Note: the PDK is modified. The flow below ran on IHP SG13G2 with a modified .lib file, in which the cells' delays, pin capacitances and power were randomly rescaled. The results are therefore not those of the original IHP SG13G2. The other PDK files (.lef, .gds, wire RC) are unchanged.

$ cat src/rtl/instr_fetch.sv
// Instruction fetch front-end: sequences the PC, drives the SPI memory reader
// request/done handshake and buffers one byte-swapped instruction for decode.
module instr_fetch #(
    parameter int unsigned            ADDR_WIDTH = 24,
    parameter logic [ADDR_WIDTH-1:0]  RESET_PC   = '0,
    parameter int unsigned            GAP_CYCLES = 1
) (
    input  logic                  clk,
    input  logic                  rst_n,
    output logic                  mem_start_fetch,
    output logic [ADDR_WIDTH-1:0] mem_address,
    input  logic [31:0]           mem_data,
    input  logic                  mem_done,
    output logic                  instr_valid,
    output logic [31:0]           instr,
    output logic [ADDR_WIDTH-1:0] instr_pc,
    input  logic                  instr_ready,
    input  logic                  redirect_valid,
    input  logic [ADDR_WIDTH-1:0] redirect_pc,
    output logic                  fetch_fault
);

    localparam int unsigned       GAP_W    = (GAP_CYCLES > 1) ? $clog2(GAP_CYCLES) : 1;
    localparam logic [GAP_W-1:0]  GAP_LAST = GAP_W'(GAP_CYCLES - 1);

    typedef enum logic [1:0] {
        S_GAP   = 2'd0,
        S_REQ   = 2'd1,
        S_FAULT = 2'd2
    } state_t;

    state_t                  state;
    logic [GAP_W-1:0]        gap_cnt;
    logic [ADDR_WIDTH-1:0]   pc;

    // The request address is the PC register itself, so it is stable through REQ.
    assign mem_address = pc;

    always_ff @(posedge clk) begin
        if (!rst_n) begin
            state           <= S_GAP;
            gap_cnt         <= '0;
            pc              <= RESET_PC;
            mem_start_fetch <= 1'b0;
            instr_valid     <= 1'b0;
            instr           <= '0;
            instr_pc        <= '0;
            fetch_fault     <= 1'b0;
        end else if (redirect_valid) begin
            // Redirect flushes everything; a coincident mem_done is dropped.
            pc              <= redirect_pc;
            instr_valid     <= 1'b0;
            mem_start_fetch <= 1'b0;
            gap_cnt         <= '0;
            if (redirect_pc[1:0] == 2'b00) begin
                state       <= S_GAP;
                fetch_fault <= 1'b0;
            end else begin
                state       <= S_FAULT;
                fetch_fault <= 1'b1;
            end
        end else begin
            // Decode consumed the buffer; a same-edge load below overrides this.
            if (instr_valid && instr_ready) begin
                instr_valid <= 1'b0;
            end

            case (state)
                S_GAP: begin
                    mem_start_fetch <= 1'b0;
                    gap_cnt         <= gap_cnt + GAP_W'(1);
                    if (gap_cnt == GAP_LAST) begin
                        state           <= S_REQ;
                        mem_start_fetch <= 1'b1;
                    end
                end

                S_REQ: begin
                    mem_start_fetch <= 1'b1;
                    // Reader holds data while start stays high, so wait for buffer space.
                    if (mem_done && (!instr_valid || instr_ready)) begin
                        instr           <= {mem_data[7:0], mem_data[15:8],
                                            mem_data[23:16], mem_data[31:24]};
                        instr_pc        <= pc;
                        instr_valid     <= 1'b1;
                        pc              <= pc + ADDR_WIDTH'(4);
                        mem_start_fetch <= 1'b0;
                        gap_cnt         <= '0;
                        state           <= S_GAP;
                    end
                end

                S_FAULT: begin
                    mem_start_fetch <= 1'b0;
                    instr_valid     <= 1'b0;
                    fetch_fault     <= 1'b1;
                end

                default: begin
                    state           <= S_GAP;
                    gap_cnt         <= '0;
                    mem_start_fetch <= 1'b0;
                end
            endcase
        end
    end

endmodule
$ cat config.mk
export PLATFORM = ihp-sg13g2
export DESIGN_NAME = instr_fetch
export DESIGN_NICKNAME = d
export VERILOG_FILES = /design/src/rtl/instr_fetch.sv
export SDC_FILE = /design/constraint.sdc
export NUM_CORES = 1
export LEC_CHECK = 0
export ABC_CLOCK_PERIOD_IN_PS = 1620
export BUFFER_PORTS_ARGS = -buffer_cell sg13g2_buf_4
export CAP_MARGIN = 20
export CORE_UTILIZATION = 32
export CTS_BUF_LIST = sg13g2_buf_4
export CTS_CLUSTER_DIAMETER = 80
export CTS_CLUSTER_SIZE = 5
export DETAILED_ROUTE_END_ITERATION = 6
export LIB_FILES = /design/modified/sg13g2_stdcell_typ_1p20V_25C.lib
export PLACE_DENSITY = 0.54
export SYNTH_ARGS = -nofsm -noshare
export SYNTH_HDL_FRONTEND = slang
export SYNTH_SLANG_ARGS = --single-unit
export TNS_END_PERCENT = 5
$ cat constraint.sdc
create_clock -name clk -period 1.62 [get_ports clk]
set_input_delay 0.162 -clock clk [delete_from_list [all_inputs] [get_ports clk]]
set_output_delay 0.162 -clock clk [all_outputs]
set_load 0.1 [all_outputs]
$ cat ihp-sg13g2_excerpts/config.mk
# Excerpt of ihp-sg13g2/config.mk
# The design's config.mk overrides what is set with ?=.
export DONT_USE_CELLS += \
sg13g2_lgcp_1 \
sg13g2_sighold \
sg13g2_slgcp_1 \
sg13g2_dfrbp_2
export IO_PLACER_V ?= Metal2
export IO_PLACER_H ?= Metal3
export CORE_MARGIN ?= 17.5
export PLACE_DENSITY ?= 0.65
export MIN_ROUTING_LAYER    ?= Metal2
export MAX_ROUTING_LAYER    ?= Metal5
$ cat ihp-sg13g2_excerpts/tech.lef
# Excerpt of ihp-sg13g2/lef/sg13g2_tech.lef
LAYER Metal1
  TYPE ROUTING ;
  DIRECTION HORIZONTAL ;
  PITCH 0.42 ;
  WIDTH 0.16 ;
END Metal1
LAYER Metal2
  TYPE ROUTING ;
  DIRECTION VERTICAL ;
  PITCH 0.48 ;
  WIDTH 0.20 ;
END Metal2
LAYER Metal3
  TYPE ROUTING ;
  DIRECTION HORIZONTAL ;
  PITCH 0.42 ;
  WIDTH 0.20 ;
END Metal3
LAYER Metal4
  TYPE ROUTING ;
  DIRECTION VERTICAL ;
  PITCH 0.48 ;
  WIDTH 0.20 ;
END Metal4
LAYER Metal5
  TYPE ROUTING ;
  DIRECTION HORIZONTAL ;
  PITCH 0.42 ;
  WIDTH 0.20 ;
END Metal5
# Excerpt of ihp-sg13g2/lef/sg13g2_stdcell.lef
SITE CoreSite
  CLASS CORE ;
  SIZE 0.48 BY 3.78 ;
END CoreSite
$ cat ihp-sg13g2_excerpts/setRC.tcl
# Excerpt of ihp-sg13g2/setRC.tcl
# Resistance in kohm and capacitance in pF, per um of wire. Final timing uses extracted values instead.
set_layer_rc -layer Metal2 -resistance 2.53519E-03 -capacitance 1.69121E-04
set_layer_rc -layer Metal3 -resistance 1.54329E-03 -capacitance 1.82832E-04
set_layer_rc -layer Metal4 -resistance 6.31424E-04 -capacitance 1.66454E-04
set_layer_rc -layer Metal5 -resistance 6.84051E-04 -capacitance 8.57431E-05
set_wire_rc -signal -resistance 2.07259E-03 -capacitance 1.73072E-04
set_wire_rc -clock -resistance 2.48603E-03 -capacitance 1.44812E-04
$ cat ihp-sg13g2_excerpts/modified/cells.lib
/* modified .lib: these are not the original PDK's values */
/* Excerpt of the modified library that the flow read. It holds, for a selection of cell families,
   the type with the most total area after synthesis (run 1). Some cells of the worst setup path
   after synthesis (run 1) are included. Some of that path's arcs have their delay table, with only
   the index points near the path's slews and loads. Where several tables fit an arc's edges, the
   slowest sets its delay; tables that set no delay on this path are left out. Further tables are
   examples, with their first few index points only. Other cells, attributes and tables are omitted.
   */
/* /design/modified/sg13g2_stdcell_typ_1p20V_25C.lib (modified) */
library (sg13g2_stdcell_typ_1p20V_25C) {
  delay_model : table_lookup;
  capacitive_load_unit (1,pf);
  leakage_power_unit : "1pW";
  time_unit : "1ns";
  voltage_unit : "1V";
  nom_voltage : 1.2;
  power_lut_template (POWER_7x7ds1) {
    variable_1 : input_transition_time;
    variable_2 : total_output_net_capacitance;
  }
  lu_table_template (TIMING_DELAY_7x7ds1) {
    variable_1 : input_net_transition;
    variable_2 : total_output_net_capacitance;
  }
  power_lut_template (passive_POWER_7x1ds1) {
    variable_1 : input_transition_time;
  }
  cell (sg13g2_a21oi_1) {
    area : 9.072;
    cell_leakage_power : 54.949;
    pin (Y) {
      direction : "output";
      function : "!((A1*A2)+B1)";
      timing () {
        related_pin : "A2";
        timing_sense : negative_unate;
        timing_type : combinational;
        cell_fall (TIMING_DELAY_7x7ds1) {
          index_1 ("0.0966, 0.174");
          index_2 ("0.001, 0.0234, 0.039");
          values ( \
            "0.0529434, 0.128176, 0.175291", \
            "0.0667628, 0.151784, 0.200795" \
          );
        }
      }
    }
    pin (A1) {
      direction : "input";
      capacitance : 0.00388796;
    }
    pin (A2) {
      direction : "input";
      capacitance : 0.00393384;
    }
    pin (B1) {
      direction : "input";
      capacitance : 0.00371299;
    }
  }
  cell (sg13g2_and2_1) {
    area : 9.072;
    cell_leakage_power : 101.831;
    pin (X) {
      direction : "output";
      function : "(A*B)";
      timing () {
        related_pin : "A";
        timing_sense : positive_unate;
        timing_type : combinational;
        cell_rise (TIMING_DELAY_7x7ds1) {
          index_1 ("0.0186, 0.0966");
          index_2 ("0.001, 0.0234, 0.039");
          values ( \
            "0.0503861, 0.102662, 0.135877", \
            "0.0748503, 0.127866, 0.161023" \
          );
        }
      }
      internal_power () {
        related_pin : "B";
        rise_power (POWER_7x7ds1) {
          index_1 ("0.0186, 0.0966");
          index_2 ("0.001, 0.0234, 0.039");
          values ( \
            "0.00802574, 0.00843911, 0.00844152", \
            "0.00777254, 0.00814257, 0.00824151" \
          );
        }
      }
    }
    pin (A) {
      direction : "input";
      capacitance : 0.00294937;
    }
    pin (B) {
      direction : "input";
      capacitance : 0.0029419;
    }
  }
  cell (sg13g2_buf_1) {
    area : 7.2576;
    cell_leakage_power : 68.3965;
    pin (X) {
      direction : "output";
      function : "A";
      timing () {
        related_pin : "A";
        timing_sense : positive_unate;
        timing_type : combinational;
        cell_fall (TIMING_DELAY_7x7ds1) {
          index_1 ("0.0186, 0.0966");
          index_2 ("0.001, 0.0234, 0.039, 0.0648");
          values ( \
            "0.06113, 0.125154, 0.165618, 0.232195", \
            "0.0991583, 0.164878, 0.205419, 0.272049" \
          );
        }
      }
    }
    pin (A) {
      direction : "input";
      capacitance : 0.00323665;
    }
  }
  cell (sg13g2_dfrbpq_1) {
    area : 48.9888;
    cell_leakage_power : 347.151;
    pin (Q) {
      direction : "output";
      function : "IQ";
      timing () {
        related_pin : "CLK";
        timing_sense : non_unate;
        timing_type : rising_edge;
        cell_rise (TIMING_DELAY_7x7ds1) {
          index_1 ("0.0186, 0.0966");
          index_2 ("0.0648, 0.108, 0.18");
          values ( \
            "0.380518, 0.515601, 0.740671", \
            "0.42335, 0.558522, 0.783735" \
          );
        }
      }
    }
    pin (CLK) {
      direction : "input";
      capacitance : 0.00315744;
      internal_power () {
        rise_power (passive_POWER_7x1ds1) {
          index_1 ("0.0186, 0.0966, 0.174");
          values ( \
            "0.00751182, 0.00724914, 0.00726709" \
          );
        }
      }
    }
    pin (D) {
      direction : "input";
      capacitance : 0.00161837;
    }
    pin (RESET_B) {
      direction : "input";
      capacitance : 0.00579879;
    }
    ff (IQ,IQN) {
      clear : "RESET_B'";
      clocked_on : "CLK";
      next_state : "D";
    }
  }
  cell (sg13g2_inv_1) {
    area : 5.4432;
    cell_leakage_power : 22.6812;
    pin (Y) {
      direction : "output";
      function : "!(A)";
      timing () {
        related_pin : "A";
        timing_sense : negative_unate;
        timing_type : combinational;
        cell_rise (TIMING_DELAY_7x7ds1) {
          index_1 ("0.0186, 0.0966, 0.174");
          index_2 ("0.001, 0.0234");
          values ( \
            "0.0156292, 0.0645216", \
            "0.0302734, 0.096808", \
            "0.0375891, 0.122383" \
          );
        }
      }
    }
    pin (A) {
      direction : "input";
      capacitance : 0.00398576;
    }
  }
  cell (sg13g2_mux2_1) {
    area : 18.144;
    cell_leakage_power : 96.0722;
    pin (X) {
      direction : "output";
      function : "(!S*A0)+(S*A1)";
      timing () {
        related_pin : "A0";
        timing_sense : positive_unate;
        timing_type : combinational;
        cell_rise (TIMING_DELAY_7x7ds1) {
          index_1 ("0.0186, 0.0966, 0.174");
          index_2 ("0.001, 0.0234, 0.039");
          values ( \
            "0.0940926, 0.1782, 0.231068", \
            "0.136389, 0.220893, 0.273875", \
            "0.165171, 0.250739, 0.303891" \
          );
        }
      }
      internal_power () {
        related_pin : "S";
        rise_power (POWER_7x7ds1) {
          index_1 ("0.0186, 0.0966, 0.174");
          index_2 ("0.001, 0.0234, 0.039");
          values ( \
            "0.00644451, 0.00671473, 0.00673426", \
            "0.00637966, 0.00663618, 0.00667764", \
            "0.0063575, 0.00656376, 0.00660749" \
          );
        }
      }
    }
    pin (A0) {
      direction : "input";
      capacitance : 0.00392058;
    }
    pin (A1) {
      direction : "input";
      capacitance : 0.0040673;
    }
    pin (S) {
      direction : "input";
      capacitance : 0.00712094;
    }
  }
  cell (sg13g2_nand2_1) {
    area : 7.2576;
    cell_leakage_power : 57.6844;
    pin (Y) {
      direction : "output";
      function : "!(A*B)";
    }
    pin (A) {
      direction : "input";
      capacitance : 0.00398258;
    }
    pin (B) {
      direction : "input";
      capacitance : 0.00410981;
    }
  }
  cell (sg13g2_nand4_1) {
    area : 10.8864;
    pin (Y) {
      direction : "output";
      function : "!(A*B*C*D)";
      timing () {
        related_pin : "B";
        timing_sense : negative_unate;
        timing_type : combinational;
        cell_fall (TIMING_DELAY_7x7ds1) {
          index_1 ("0.3294, 0.6408");
          index_2 ("0.001, 0.0234");
          values ( \
            "0.174867, 0.451198", \
            "0.220971, 0.563944" \
          );
        }
      }
    }
    pin (A) {
      direction : "input";
      capacitance : 0.00396202;
    }
    pin (B) {
      direction : "input";
      capacitance : 0.00415427;
    }
    pin (C) {
      direction : "input";
      capacitance : 0.00418012;
    }
    pin (D) {
      direction : "input";
      capacitance : 0.00413909;
    }
  }
  cell (sg13g2_nor4_1) {
    area : 10.8864;
    cell_leakage_power : 45.8904;
    pin (Y) {
      direction : "output";
      function : "!(A+B+C+D)";
      timing () {
        related_pin : "B";
        timing_sense : negative_unate;
        timing_type : combinational;
        cell_rise (TIMING_DELAY_7x7ds1) {
          index_1 ("0.0186, 0.0966, 0.174, 0.3294");
          index_2 ("0.001, 0.0234");
          values ( \
            "0.129838, 0.442045", \
            "0.159161, 0.472805", \
            "0.17877, 0.49738", \
            "0.20643, 0.544292" \
          );
        }
      }
    }
    pin (A) {
      direction : "input";
      capacitance : 0.00418145;
    }
    pin (B) {
      direction : "input";
      capacitance : 0.0042042;
    }
    pin (C) {
      direction : "input";
      capacitance : 0.00416126;
    }
    pin (D) {
      direction : "input";
      capacitance : 0.00396563;
    }
  }
  cell (sg13g2_o21ai_1) {
    area : 9.072;
    cell_leakage_power : 94.98;
    pin (Y) {
      direction : "output";
      function : "!((A1+A2)*B1)";
      timing () {
        related_pin : "A1";
        timing_sense : negative_unate;
        timing_type : combinational;
        cell_rise (TIMING_DELAY_7x7ds1) {
          index_1 ("0.0186, 0.0966, 0.174");
          index_2 ("0.001, 0.0234, 0.039");
          values ( \
            "0.0668415, 0.223627, 0.330984", \
            "0.0953483, 0.256032, 0.363672", \
            "0.113884, 0.283765, 0.391799" \
          );
        }
      }
    }
    pin (A1) {
      direction : "input";
      capacitance : 0.00445045;
    }
    pin (A2) {
      direction : "input";
      capacitance : 0.00440959;
    }
    pin (B1) {
      direction : "input";
      capacitance : 0.00423671;
    }
  }
  cell (sg13g2_or2_1) {
    area : 9.072;
    cell_leakage_power : 71.2349;
    pin (X) {
      direction : "output";
      function : "(A+B)";
      timing () {
        related_pin : "A";
        timing_sense : positive_unate;
        timing_type : combinational;
        cell_fall (TIMING_DELAY_7x7ds1) {
          index_1 ("0.174, 0.3294, 0.6408");
          index_2 ("0.001, 0.0234");
          values ( \
            "0.135465, 0.199261", \
            "0.163718, 0.23076", \
            "0.202642, 0.276459" \
          );
        }
      }
    }
    pin (A) {
      direction : "input";
      capacitance : 0.00328344;
    }
    pin (B) {
      direction : "input";
      capacitance : 0.00305517;
    }
  }
  cell (sg13g2_tiehi) {
    area : 7.2576;
    cell_leakage_power : 20.3231;
    pin (L_HI) {
      direction : "output";
      function : "1";
    }
  }
  cell (sg13g2_xnor2_1) {
    area : 14.5152;
    cell_leakage_power : 112.965;
    pin (Y) {
      direction : "output";
      function : "!(A^B)";
      timing () {
        related_pin : "B";
        timing_sense : positive_unate;
        timing_type : combinational;
        when : "A";
        cell_rise (TIMING_DELAY_7x7ds1) {
          index_1 ("0.0966, 0.174, 0.3294, 0.6408");
          index_2 ("0.001, 0.0234");
          values ( \
            "0.0983244, 0.165289", \
            "0.119245, 0.187086", \
            "0.148796, 0.219084", \
            "0.18995, 0.266804" \
          );
        }
      }
    }
    pin (A) {
      direction : "input";
      capacitance : 0.0059591;
    }
    pin (B) {
      direction : "input";
      capacitance : 0.00539361;
    }
  }
}
Results with the modified .lib:
[Cells and area after synthesis (run 1), for the excerpt's cell types]
Instances and area
  dfrbpq_1: count 86, area of all instances 4213.0 µm²
  mux2_1: count 58, area of all instances 1052.4 µm²
  and2_1: count 60, area of all instances 544.3 µm²
  xnor2_1: count 18, area of all instances 261.3 µm²
  a21oi_1: count 24, area of all instances 217.7 µm²
  o21ai_1: count 23, area of all instances 208.7 µm²
  buf_1: count 18, area of all instances 130.6 µm²
  nor4_1: count 11, area of all instances 119.8 µm²
  nand2_1: count 11, area of all instances 79.8 µm²
  nand4_1: count 5, area of all instances 54.4 µm²
  inv_1: count 8, area of all instances 43.5 µm²
  or2_1: count 3, area of all instances 27.2 µm²
  tiehi: count 1, area of all instances 7.3 µm²
  types not in the excerpt (12): count 37, area of all instances 440.9 µm²
  total: count 363, area of all instances 7400.9 µm²

[Slew, load and delay along the worst setup path after synthesis (run 1)]
OpenSTA, ideal clock, no wires.
Launch
  path kind: reg2reg
  launch clock arrival: 0.0000 ns
Arcs
  dfrbpq_1: arc CLK->Q, edges rise->rise, slew at the input 0.0000 ns, load capacitance 0.1187 pF, arc delay 0.5388 ns
  nand4_1: arc B->Y, edges rise->fall, slew at the input 0.5483 ns, load capacitance 0.0071 pF, arc delay 0.2958 ns
  or2_1: arc A->X, edges fall->fall, slew at the input 0.2334 ns, load capacitance 0.0032 pF, arc delay 0.1526 ns
  buf_1: arc A->X, edges fall->fall, slew at the input 0.0318 ns, load capacitance 0.0158 pF, arc delay 0.1102 ns
  buf_1: arc A->X, edges fall->fall, slew at the input 0.0672 ns, load capacitance 0.0416 pF, arc delay 0.1971 ns
  nor4_1: arc B->Y, edges fall->rise, slew at the input 0.1557 ns, load capacitance 0.0054 pF, arc delay 0.2367 ns
  xnor2_1: arc B->Y, edges rise->rise, slew at the input 0.1974 ns, load capacitance 0.0040 pF, arc delay 0.1328 ns
  a21oi_1: arc A2->Y, edges rise->fall, slew at the input 0.1195 ns, load capacitance 0.0016 pF, arc delay 0.0592 ns
At the end point
  data arrival time: 1.7231 ns
  required time: 1.4771 ns
  setup slack: -0.2461 ns

Results with the modified .lib:
==> results of run 1 <==
## worst paths after layout
kind                    start               to  slack, ns  cells after the start
hold reg to reg   fetch_fault      fetch_fault       0.33                      2
setup reg to reg  instr_valid  mem_address[14]       0.06                      8
hold / removal    mem_data[2]        instr[26]       0.04                      3
setup / recovery  instr_valid  mem_address[14]       0.06                      8
## report_power, final
group	internal [mW]	switching, mW
sequential	1.99	0.0530
combinational	0.247	0.359
clock	0.387	0.582
total	2.62	0.994
## per-layer routing
metal / up-vias / wire [um]
Metal5: - / 0
Metal4: 0 / 37
Metal3: 10 / 6678
Metal2: 1396 / 10270
Metal1: 1878 / -
## state kept, by name, summed over array words and instances, names as in the netlist
| signal | flops |
|---|---|
| mem_start_fetch | 1 |
| fetch_fault | 1 |
| state | 2 |
| instr_pc | 24 |
| instr | 32 |
| gap_cnt | 1 |
| mem_address | 24 |
| instr_valid | 1 |
## per-stage QoR
step | cell area (um2) | worst slack, ns | setup TNS [ns] | hold slack, ns
3_5_place_dp | 10320 | 0.01110 | 0 | 0.3103
5_1_grt | 11570 | -0.09026 | -0.3564 | 0.0003932
6_report | 11570 | 0.05595 | 0 | 0.04487
4_1_cts | 11030 | 0.002020 | 0 | 0.01593
2_1_floorplan | 8041 | 0.03543 | 0 | 0.2993
3_3_place_gp | 10320 | -0.02478 | -0.04103 | 0.3009
## critical path, stage by stage, from the launching register on
cell and delay, ns:
dfrbpq_2 0.25, nand2b_1 0.08, buf_1 0.12, nand4_1 0.25
buf_4 0.19, buf_4 0.12, nor4_1 0.22, xnor2_1 0.14
a21oi_1 0.06
## layout make-up
type                       instances  area (um2)  share of cell area (%)
sequential                        86        4235                   36.59
tie                               86       624.2                   5.393
multi-input combinational        243        2892                   24.99
clock buffer                      17       246.8                   2.132
inverter                           8       43.55                  0.3762
timing repair buffer             243        3456                   29.86
clock inverter                    14       76.20                  0.6584
## placed cells by master (no fill, tap or decap), drive strengths merged, types with 18 or more instances in the layout
cell type    instances
dfrbpq              86
o21ai               23
dlygate4sd3         51
tiehi               86
and2                60
a21oi               24
inv                 22
buf                209
xnor2               18
mux2                58
## repair_timing
item | in CTS | in global routing
setup buffers | 0 | 4
pin swaps | 0 | 2
hold buffers | 23 | 28
hold endpoints to repair | 25 | 28
gates resized for setup | 1 | 5
endpoints found under the setup margin | 4 | 43
## cell families after synthesis
| family | count (synthesis) | share of synthesized area, % |
|---|---|---|
| muxes | 58 | 14.22 |
| AOI/OAI and AO/OA | 47 | 5.761 |
| DFF | 86 | 56.93 |
| other | 1 | 0.09806 |
| xor gates and xnor gates | 23 | 4.511 |
| buffers and inverters | 33 | 4.192 |
| and+or+nand+nor | 115 | 14.29 |
==> tab_implementation.tex, run 1 <==
\begin{tabular}{lr}
\hline
Metric & Value \\
\hline
\multicolumn{2}{l}{\textbf{Timing}} \\
Final Hold Viols & 0 \\
Max transition margin & about 87\% \\
Final critical-path share of the clock period & a little over nine tenths \\
Worst Max-Slew Pin Slew & 0.3254 ns \\
Period minus WS final & 1.564 ns \\
Number of max-fanout violations in the final report & 1 \\
Max Slew Vio Count & 0 \\
Worst Skew & $\sim$0.011 ns \\
Final setup vio count & 0 \\
Fmax achieved & $\sim$0.64 GHz \\
Setup repair after global routing missed its margin & yes \\
\multicolumn{2}{l}{\textbf{Detailed routing}} \\
DR WL/cell & around 24 um \\
Via count & between 3000 and 4000 \\
Routed WL & about 17 mm \\
First DRT Iteration DRCs & 115 \\
TritonRoute pass-1 iters & 4 \\
Remaining number of nets flagged by the antenna check after routing & 0 \\
Via/cell ratio & 4.712 \\
DRC violation count after routing & 0 \\
\multicolumn{2}{l}{\textbf{Synthesis}} \\
Leading post-synthesis cells by instance count & dfrbpq\_1, and2\_1, mux2\_1 \\
Number of synthesized register bits & between 80 and 90 \\
Dominant register cell in the synthesized netlist & dfrbpq\_1 \\
Top cells by area in the synthesized netlist & dfrbpq\_1, mux2\_1, and2\_1 \\
Cell type with the largest total area after synthesis & dfrbpq\_1 \\
Netlist area before placement & around 0.0074 mm2 \\
Most common cell in the synthesized netlist & dfrbpq\_1 \\
Yosys warning count & 1 \\
Fraction of post-synthesis cell area in the top cell type by area & between 50 and 60\% \\
Post-synthesis average cell area & $\sim$20 um2 \\
Number of distinct library cells after synthesis & 25 \\
Synthesized netlist cell count & $\sim$360 \\
Share of synthesized area occupied by flip-flops and latches & a little under three fifths \\
\multicolumn{2}{l}{\textbf{Die}} \\
Starting utilization of the core area & 33.10\% \\
Core region area & 0.02236 mm2 \\
Die boundary height & between 150 and 200 um \\
Die area & roughly 0.035 mm2 \\
I/O pin count & 144 \\
Number of well taps & 0 \\
Row count & 39 \\
Die Wd & approximately 190 um \\
\multicolumn{2}{l}{\textbf{GRT}} \\
Global route overflow & 0 \\
Metal4 Use GR & 0\% \\
Number of antenna violations at the first check in global routing & 0 \\
Vias in the first global route & 3525 \\
GRT busiest layer & Metal2 \\
Maximum number of pins on one net before global-route repair & 17 \\
Gr usage total & around 6.5\% \\
Metal3 track utilization from global routing & roughly a tenth \\
First-pass GRT wire length & roughly 25 mm \\
Metal2 GRT Util & between 15 and 20\% \\
\multicolumn{2}{l}{\textbf{Power}} \\
Ratio of total power to cell area & $\sim$310 mW/mm2 \\
Leak pwr & roughly 310 nW \\
Largest voltage drop on the vdd net & 0.004432 V \\
Total power of the final layout & between 3 and 4 mW \\
\multicolumn{2}{l}{\textbf{Clocking}} \\
CTS Buf Count & 17 \\
CTS tree & done \\
Count of clock tree sinks & 86 \\
Root buffer cell & buf\_4 \\
Depth of the CTS H-tree & 4 \\
Max Root-Sink Buffers & 2 \\
Worst-Skew Late Latency & roughly 0.4 ns \\
Clock slew seen by the registers of the worst setup and hold paths & around 0.06 ns \\
\multicolumn{2}{l}{\textbf{Run}} \\
Number of max-cap violations & 0 \\
\multicolumn{2}{l}{\textbf{Placed design}} \\
Final Wtd Congestion & 0.4970 \\
Half-perimeter wire length after detailed placement & 13.22 mm \\
DP Cell Count & roughly 610 \\
PortBufs & between 100 and 150 \\
\multicolumn{2}{l}{\textbf{Final layout}} \\
Final Net Count & between 700 and 800 \\
Post-Route Utilization & between 50\% and 60\% \\
Share of cells above drive strength 1 & between 20\% and 30\% \\
Number of fill cells in the layout & about 1300 \\
Antenna Diode Count & 0 \\
Final non-filler cell total & between 600 and 700 \\
Growth of design area from synthesis to finish & 56.39\% \\
\multicolumn{2}{l}{\textbf{Critical path}} \\
Startpoint-to-endpoint class of the critical path & reg -> reg \\
CP endpoint kind & flop \\
Critical Path RT & 1.88 ns \\
WP data arrival & between 1.5 and 2 ns \\
Critical Path Start Type & flop \\
Critical path fanouts, max & 7 \\
\multicolumn{2}{l}{\textbf{Run status}} \\
Violations in the final reports & max-fanout violations \\
Outcome & finished with violations \\
\multicolumn{2}{l}{\textbf{Min path}} \\
Path category of the worst min-delay check & in -> reg \\
\hline
\end{tabular}
(Power assumes the default switching activity.)
==> run 2: changes to the inputs <==
- BUFFER_PORTS_ARGS: -buffer_cell sg13g2_buf_4 -> -buffer_cell sg13g2_buf_2
Results with the modified .lib:
==> run 2 against run 1 <==
The flow still finishes with violations (max-fanout violations). Utilization decreased by 4.9 points. Total power fell by 2.1%. Sequential share of layout area increased by 3.8 points. Highest routed layer unchanged.
==> tab_implementation.tex, run 2 (synthesized netlist as in run 1, its figures left out) <==
\begin{tabular}{lr}
\hline
Metric & Value \\
\hline
\multicolumn{2}{l}{\textbf{Clocking}} \\
CTS tree & done \\
Clock slew seen by the registers of the worst setup and hold paths & 0.06 ns (about the same) \\
Root buffer cell & buf\_4 \\
Max Root-Sink Buffers & 2 (unchanged) \\
Count of clock tree sinks & 86 (unchanged) \\
Depth of the CTS H-tree & 4 (unchanged) \\
CTS Buf Count & 17 (unchanged) \\
Worst-Skew Late Latency & 0.40 ns (about the same) \\
\multicolumn{2}{l}{\textbf{Detailed routing}} \\
Uppermost signal routing layer after detailed routing & Metal4 \\
TritonRoute pass-1 iters & 4 (unchanged) \\
DR WL Metal3 & 6.733 mm (+0.82\%) \\
First DRT Iteration DRCs & 164 (+43\%) \\
Detail Route Metal4 WL & 90 um (+140\%) \\
Routed WL & 16.89 mm (-0.56\%) \\
Via count & 3291 (+0.21\%) \\
DR WL/cell & 24.95 um (+2.4\%) \\
Via/cell ratio & 4.861 (+3.2\%) \\
Remaining number of nets flagged by the antenna check after routing & 0 (unchanged) \\
DRC violation count after routing & 0 (unchanged) \\
Total routed wire length on the Metal2 layer & 10.06 mm (-2.0\%) \\
\multicolumn{2}{l}{\textbf{Final layout}} \\
Share of cells above drive strength 1 & 28.66\% (+0.97 points) \\
Number of fill cells in the layout & 1344 (+3.9\%) \\
Flip-flop count of the largest register after layout & 32 (unchanged) \\
Final Net Count & 725 (-2.8\%) \\
Register containing the most flip-flops in the final layout & instr \\
Final non-filler cell total & 677 (-2.9\%) \\
Commonest non-fill, non-tap cell in the layout & buf\_2 \\
Growth of design area from synthesis to finish & 41.68\% \\
Commonest cells after routing, fill and taps aside & buf\_2, tiehi, dfrbpq\_1, and2\_1, mux2\_1 \\
Post-Route Utilization & 46.89\% (-4.9 points) \\
Antenna Diode Count & 0 (unchanged) \\
\multicolumn{2}{l}{\textbf{Critical path}} \\
Startpoint-to-endpoint class of the critical path & reg -> reg \\
CP endpoint kind & flop \\
Critical Path RT & 1.91 ns (+0.03 ns) \\
Critical Path Start Type & flop \\
WP data arrival & 1.82 ns (about the same) \\
Critical path fanouts, max & 8 (+1) \\
Count of cells along the worst register-to-register path & 7 (-1) \\
\multicolumn{2}{l}{\textbf{GRT}} \\
First-pass GRT wire length & 24.40 mm (-1.9\%) \\
Maximum number of pins on one net before global-route repair & 17 (unchanged) \\
Vias in the first global route & 3447 (-2.2\%) \\
Global route overflow & 0 (unchanged) \\
Gr usage total & 6.427\% (-0.099 points) \\
Number of antenna violations at the first check in global routing & 0 (unchanged) \\
\multicolumn{2}{l}{\textbf{Timing}} \\
Final critical-path share of the clock period & 95.02\% (-1.5 points) \\
Period minus WS final & 1.539 ns (-0.02469 ns) \\
Setup repair after global routing missed its margin & yes \\
Fmax achieved & 0.6496 GHz (+1.6\%) \\
Final Hold Viols & 0 (unchanged) \\
Number of max-fanout violations in the final report & 1 (unchanged) \\
Worst Skew & 0.007419 ns (-0.003325 ns) \\
Max transition margin & 87.31\% (+0.28 points) \\
Max Slew Vio Count & 0 (unchanged) \\
Final setup vio count & 0 (unchanged) \\
Worst Max-Slew Pin Slew & 0.3183 ns (-0.007105 ns) \\
\multicolumn{2}{l}{\textbf{Power}} \\
Ratio of total power to cell area & 337.8 mW/mm2 (+8.0\%) \\
Leak pwr & 316.8 nW (+2.3\%) \\
Largest voltage drop on the vdd net & 0.003188 V (-28\%) \\
\multicolumn{2}{l}{\textbf{Placed design}} \\
DP Cell Count & 606 (-0.82\%) \\
PortBufs & 143 (unchanged) \\
Half-perimeter wire length after detailed placement & 13.03 mm (-1.5\%) \\
Final Wtd Congestion & 0.4941 (-0.58\%) \\
\multicolumn{2}{l}{\textbf{Run}} \\
Number of max-cap violations & 0 (unchanged) \\
\multicolumn{2}{l}{\textbf{Die}} \\
Die Wd & 187.1 um (unchanged) \\
Core region area & 0.02236 mm2 (unchanged) \\
I/O pin count & 144 (unchanged) \\
Die area & 0.03500 mm2 (unchanged) \\
Number of well taps & 0 (unchanged) \\
Starting utilization of the core area & 33.10\% (unchanged) \\
Die boundary height & 187.1 um (unchanged) \\
Row count & 39 (unchanged) \\
\multicolumn{2}{l}{\textbf{Run status}} \\
Outcome & finished with violations \\
Violations in the final reports & max-fanout violations \\
\multicolumn{2}{l}{\textbf{Min path}} \\
Path category of the worst min-delay check & in -> reg \\
Worst hold stages & 3 (unchanged) \\
\hline
\end{tabular}
==> run 2: cell count changes in the layout (fill, tap and decap cells not counted), sizes merged <==
cell and delta:
dlygate4sd3 -13, inv +1, buf -8
==> run 2: area by class of cell <==
type / instances / area [um2] / share of cell area [%]
clock buffers: 17 / 246.8 / 2.353
tie cells: 86 / 624.2 / 5.953
multi-input cells: 243 / 2881 / 27.48
inverters: 8 / 43.55 / 0.4153
clock inverters: 15 / 81.65 / 0.7787
flip-flops and latches: 86 / 4237 / 40.40
repair buffers: 222 / 2371 / 22.62
==> run 2: worst max-delay path: stages (launching register included) <==
cell and delay, ns:
dfrbpq_2 0.26, nor2b_2 0.19, nand3_1 0.19, nor2_2 0.17, buf_8 0.17, buf_4 0.17, mux2_1 0.21, and2_1 0.06
==> run 2: repair_timing <==
action                     in CTS  in global routing
resized for setup               1                  8
setup buffers                   0                  1
cloned                          0                  0
hold endpoints to repair       21                 17
hold buffers                   21                 17
setup endpoints to repair       7                 60
pin swaps                       0                  4
==> run 2: final timing paths <==
kind	from	endpoint	slack (ns)
max reg2reg	state[0]	instr[24]	0.08
min	mem_data[2]	instr[26]	0.05
min reg2reg	fetch_fault	fetch_fault	0.32
max	state[0]	instr[24]	0.08
==> run 2: per-layer routing <==
layer,GRT usage [%],up-vias
Metal5,0,-
Metal4,0,0
Metal3,9.635,32
Metal2,16.82,1425
Metal1,-,1834
==> run 2: power by group <==
part / total, mW / internal, mW / switching [mW]
clock: 0.975 / 0.389 / 0.586
combinational: 0.523 / 0.175 / 0.349
sequential: 2.04 / 1.99 / 0.0525
==> run 2: metrics by stage <==
| stage | cell area, um2 | hold WS (ns) | setup slack (ns) | power (mW) | setup TNS, ns |
|---|---|---|---|---|---|
| CTS | 10140 | 0.0005964 | 0.03537 | 3.569 | 0 |
| global placement | 9458 | 0.2979 | 0.04570 | 2.537 | 0 |
| floorplan | 8041 | 0.2993 | 0.03543 | 2.395 | 0 |
| detailed placement | 9458 | 0.3024 | 0.004602 | 2.542 | 0 |
| global route | 10490 | 0.0001308 | -0.04576 | 3.720 | -0.4672 |
| finish | 10490 | 0.04528 | 0.08064 | 3.542 | 0 |
==> run 3: changes to the inputs <==
- ABC_CLOCK_PERIOD_IN_PS: 1620 -> 1500
- CORE_ASPECT_RATIO: default -> 1.2
- clock period: 1.62 -> 1.5 ns (I/O delays scaled with it)
Results with the modified .lib:
==> run 3 against run 2 <==
Via count fell by 0.70%. Largest cell class unchanged. Critical endpoint is now mem_address[22]. First-iteration DRC count fell by 26%. The run still ends with max-fanout violations unresolved. Register-to-register slack got worse by 0.05 ns. Die area rose by 0.13%. Critical path depth fell by 1. Setup slack got worse by 0.047 ns. Clock skew rose by 0.00080 ns. Cell count rose by 1.0%. Routed wire length fell by 3.5%.
==> tab_implementation.tex, run 3 (synthesized netlist as in run 1, its figures left out) <==
\begin{tabular}{lr}
\hline
Metric & Value \\
\hline
\multicolumn{2}{l}{\textbf{Critical path}} \\
Startpoint-to-endpoint class of the critical path & reg -> reg \\
CP endpoint kind & flop \\
Slowest cell on the critical path & nand4\_1 \\
Critical Path Start Type & flop \\
WP data arrival & 1.73 ns (-0.09 ns) \\
Largest delay share family, worst path & simple AND/OR/NAND/NOR gates \\
Critical Path RT & 1.76 ns (-0.15 ns) \\
CP peak stage delay & 0.29 ns (+0.03 ns) \\
Count of buffer and inverter cells on the critical path & 1 (-1) \\
Critical path fanouts, max & 8 (unchanged) \\
Critical Path, Cell by Cell & nand4\_1, or2\_1, buf\_4, nor4\_1, xnor2\_1, a21oi\_1 \\
\multicolumn{2}{l}{\textbf{Die}} \\
Starting utilization of the core area & 32.94\% (-0.16 points) \\
Die area & 0.03504 mm2 (+0.13\%) \\
I/O pin count & 144 (unchanged) \\
Die Wd & 173.8 um (-7.1\%) \\
Core region area & 0.02247 mm2 (+0.49\%) \\
Die boundary height & 201.6 um (+7.8\%) \\
Row count & 43 (+10\%) \\
Number of well taps & 0 (unchanged) \\
\multicolumn{2}{l}{\textbf{GRT}} \\
Maximum number of pins on one net before global-route repair & 17 (unchanged) \\
Number of antenna violations at the first check in global routing & 0 (unchanged) \\
Gr usage total & 6.360\% (-0.066 points) \\
First-pass GRT wire length & 24.75 mm (+1.4\%) \\
Global route overflow & 0 (unchanged) \\
Vias in the first global route & 3604 (+4.6\%) \\
\multicolumn{2}{l}{\textbf{Clocking}} \\
Max Root-Sink Buffers & 2 (unchanged) \\
CTS Buf Count & 17 (unchanged) \\
Depth of the CTS H-tree & 4 (unchanged) \\
Root buffer cell & buf\_4 \\
Clock slew seen by the registers of the worst setup and hold paths & 0.06 ns (about the same) \\
Count of clock tree sinks & 86 (unchanged) \\
Worst-Skew Late Latency & 0.39 ns (about the same) \\
CTS tree & done \\
\multicolumn{2}{l}{\textbf{Detailed routing}} \\
First DRT Iteration DRCs & 122 (-26\%) \\
Via count & 3268 (-0.70\%) \\
DR WL/cell & 23.82 um (-4.5\%) \\
DRC violation count after routing & 0 (unchanged) \\
Via/cell ratio & 4.778 (-1.7\%) \\
Remaining number of nets flagged by the antenna check after routing & 0 (unchanged) \\
Routed WL & 16.30 mm (-3.5\%) \\
TritonRoute pass-1 iters & 6 (+2) \\
\multicolumn{2}{l}{\textbf{Final layout}} \\
Antenna Diode Count & 0 (unchanged) \\
Register containing the most flip-flops in the final layout & instr \\
Final Net Count & 732 (+0.97\%) \\
Post-Route Utilization & 47.37\% (+0.48 points) \\
Share of cells above drive strength 1 & 30.56\% (+1.9 points) \\
Area taken by flip-flops and latches & 0.004242 mm2 (+0.13\%) \\
Commonest non-fill, non-tap cell in the layout & buf\_2 \\
Growth of design area from synthesis to finish & 43.81\% \\
Footprint of the multi-input gates & 0.002957 mm2 (+2.6\%) \\
Final non-filler cell total & 684 (+1.0\%) \\
Flip-flop count of the largest register after layout & 32 (unchanged) \\
Number of fill cells in the layout & 1338 (-0.45\%) \\
Commonest cells after routing, fill and taps aside & buf\_2, tiehi, dfrbpq\_1, and2\_1, mux2\_1 \\
\multicolumn{2}{l}{\textbf{Timing}} \\
Worst Skew & 0.008222 ns (+0.0008024 ns) \\
Worst Max-Slew Pin Slew & 0.2808 ns (-0.03742 ns) \\
Final setup vio count & 0 (unchanged) \\
Final WS setup & 0.03341 ns (-0.04722 ns) \\
Number of max-fanout violations in the final report & 1 (unchanged) \\
Max transition margin & 88.80\% (+1.5 points) \\
Fmax achieved & 0.6819 GHz (+5.0\%) \\
Final Hold Viols & 0 (unchanged) \\
Period minus WS final & 1.467 ns (-0.07278 ns) \\
Final critical-path share of the clock period & 97.77\% (+2.8 points) \\
Setup repair after global routing missed its margin & yes \\
Max Slew Vio Count & 0 (unchanged) \\
\multicolumn{2}{l}{\textbf{Placed design}} \\
Worst setup timing slack at the placement stage & -0.01832 ns (-0.02292 ns) \\
Half-perimeter wire length after detailed placement & 12.82 mm (-1.6\%) \\
PortBufs & 143 (unchanged) \\
DP Cell Count & 613 (+1.2\%) \\
Final Wtd Congestion & 0.5688 (+15\%) \\
\multicolumn{2}{l}{\textbf{Power}} \\
Largest voltage drop on the vdd net & 0.004172 V (+31\%) \\
Ratio of total power to cell area & 358.4 mW/mm2 (+6.1\%) \\
Leak pwr & 316.7 nW (about the same) \\
\multicolumn{2}{l}{\textbf{Run}} \\
Number of max-cap violations & 0 (unchanged) \\
\multicolumn{2}{l}{\textbf{Min path}} \\
Path category of the worst min-delay check & in -> reg \\
\multicolumn{2}{l}{\textbf{Run status}} \\
Outcome & finished with violations \\
Violations in the final reports & max-fanout violations \\
\hline
\end{tabular}
[run 3: cell types whose count changed in the layout (fill, tap and decap cells not counted), sizes merged]
| cell | change |
|---|---|
| buf | +14 |
| dlygate4sd3 | -7 |
[run 3: final cells by class]
class | instances | area share (%)
Clock buffer | 17 | 2.318
Inverter | 8 | 0.4091
Multi-Input combinational cell | 243 | 27.79
Sequential cell | 86 | 39.86
Clock inverter | 15 | 0.7671
Timing Repair Buffer | 229 | 23.00
Tie cell | 86 | 5.864
[run 3: worst register-to-register path: cells and delay by family, from the launching register on]
kind | cells | stage delay [ns]
buf+inv | 1 | 0.15
xor+xnor | 1 | 0.14
compound gates | 1 | 0.06
simple gates | 3 | 0.73
flops | 1 | 0.26
[run 3: metal layers]
| layer | up-vias | routed length [um] | track usage, % |
|---|---|---|---|
| Metal1 | 1851 | - | - |
| Metal2 | 1389 | 9452 | 16.81 |
| Metal3 | 26 | 6703 | 9.514 |
| Metal4 | 2 | 135 | 0.1066 |
| Metal5 | - | 3 | 0 |
[run 3: worst paths after layout]
check	cells past startpoint	slack, ns	start	to
setup reg to reg	6	0.03	mem_address[6]	mem_address[22]
setup / recovery	6	0.03	mem_address[6]	mem_address[22]
hold / removal	3	0.05	mem_data[31]	instr[7]
hold reg to reg	2	0.32	fetch_fault	fetch_fault
[run 3: repair_timing]
action | 4_1_cts | 5_1_grt
gates cloned | 0 | 0
setup endpoints to repair | 43 | 65
hold buffers | 21 | 10
hold endpoints to repair | 21 | 10
pin swaps | 4 | 5
setup buffers | 2 | 6
resized for setup | 4 | 10
[run 3: metrics by stage]
stage          power, mW   TNS, ns  area, um2  hold slack (ns)
2_1_floorplan      2.588    -2.866       8092           0.2873
3_3_place_gp       2.754  -0.02650       9640           0.2949
3_5_place_dp       2.756   -0.2410       9640           0.3057
4_1_cts            3.851   -0.1359      10380         0.009097
5_1_grt            3.993    -2.103      10640        0.0004075
6_report           3.815         0      10640          0.04596
[run 3: power by group]
group	switching, mW	total [mW]	internal (mW)
Sequential	0.0505	2.20	2.15
Combinational	0.383	0.571	0.188
Clock	0.622	1.04	0.420
Total	1.06	3.81	2.76
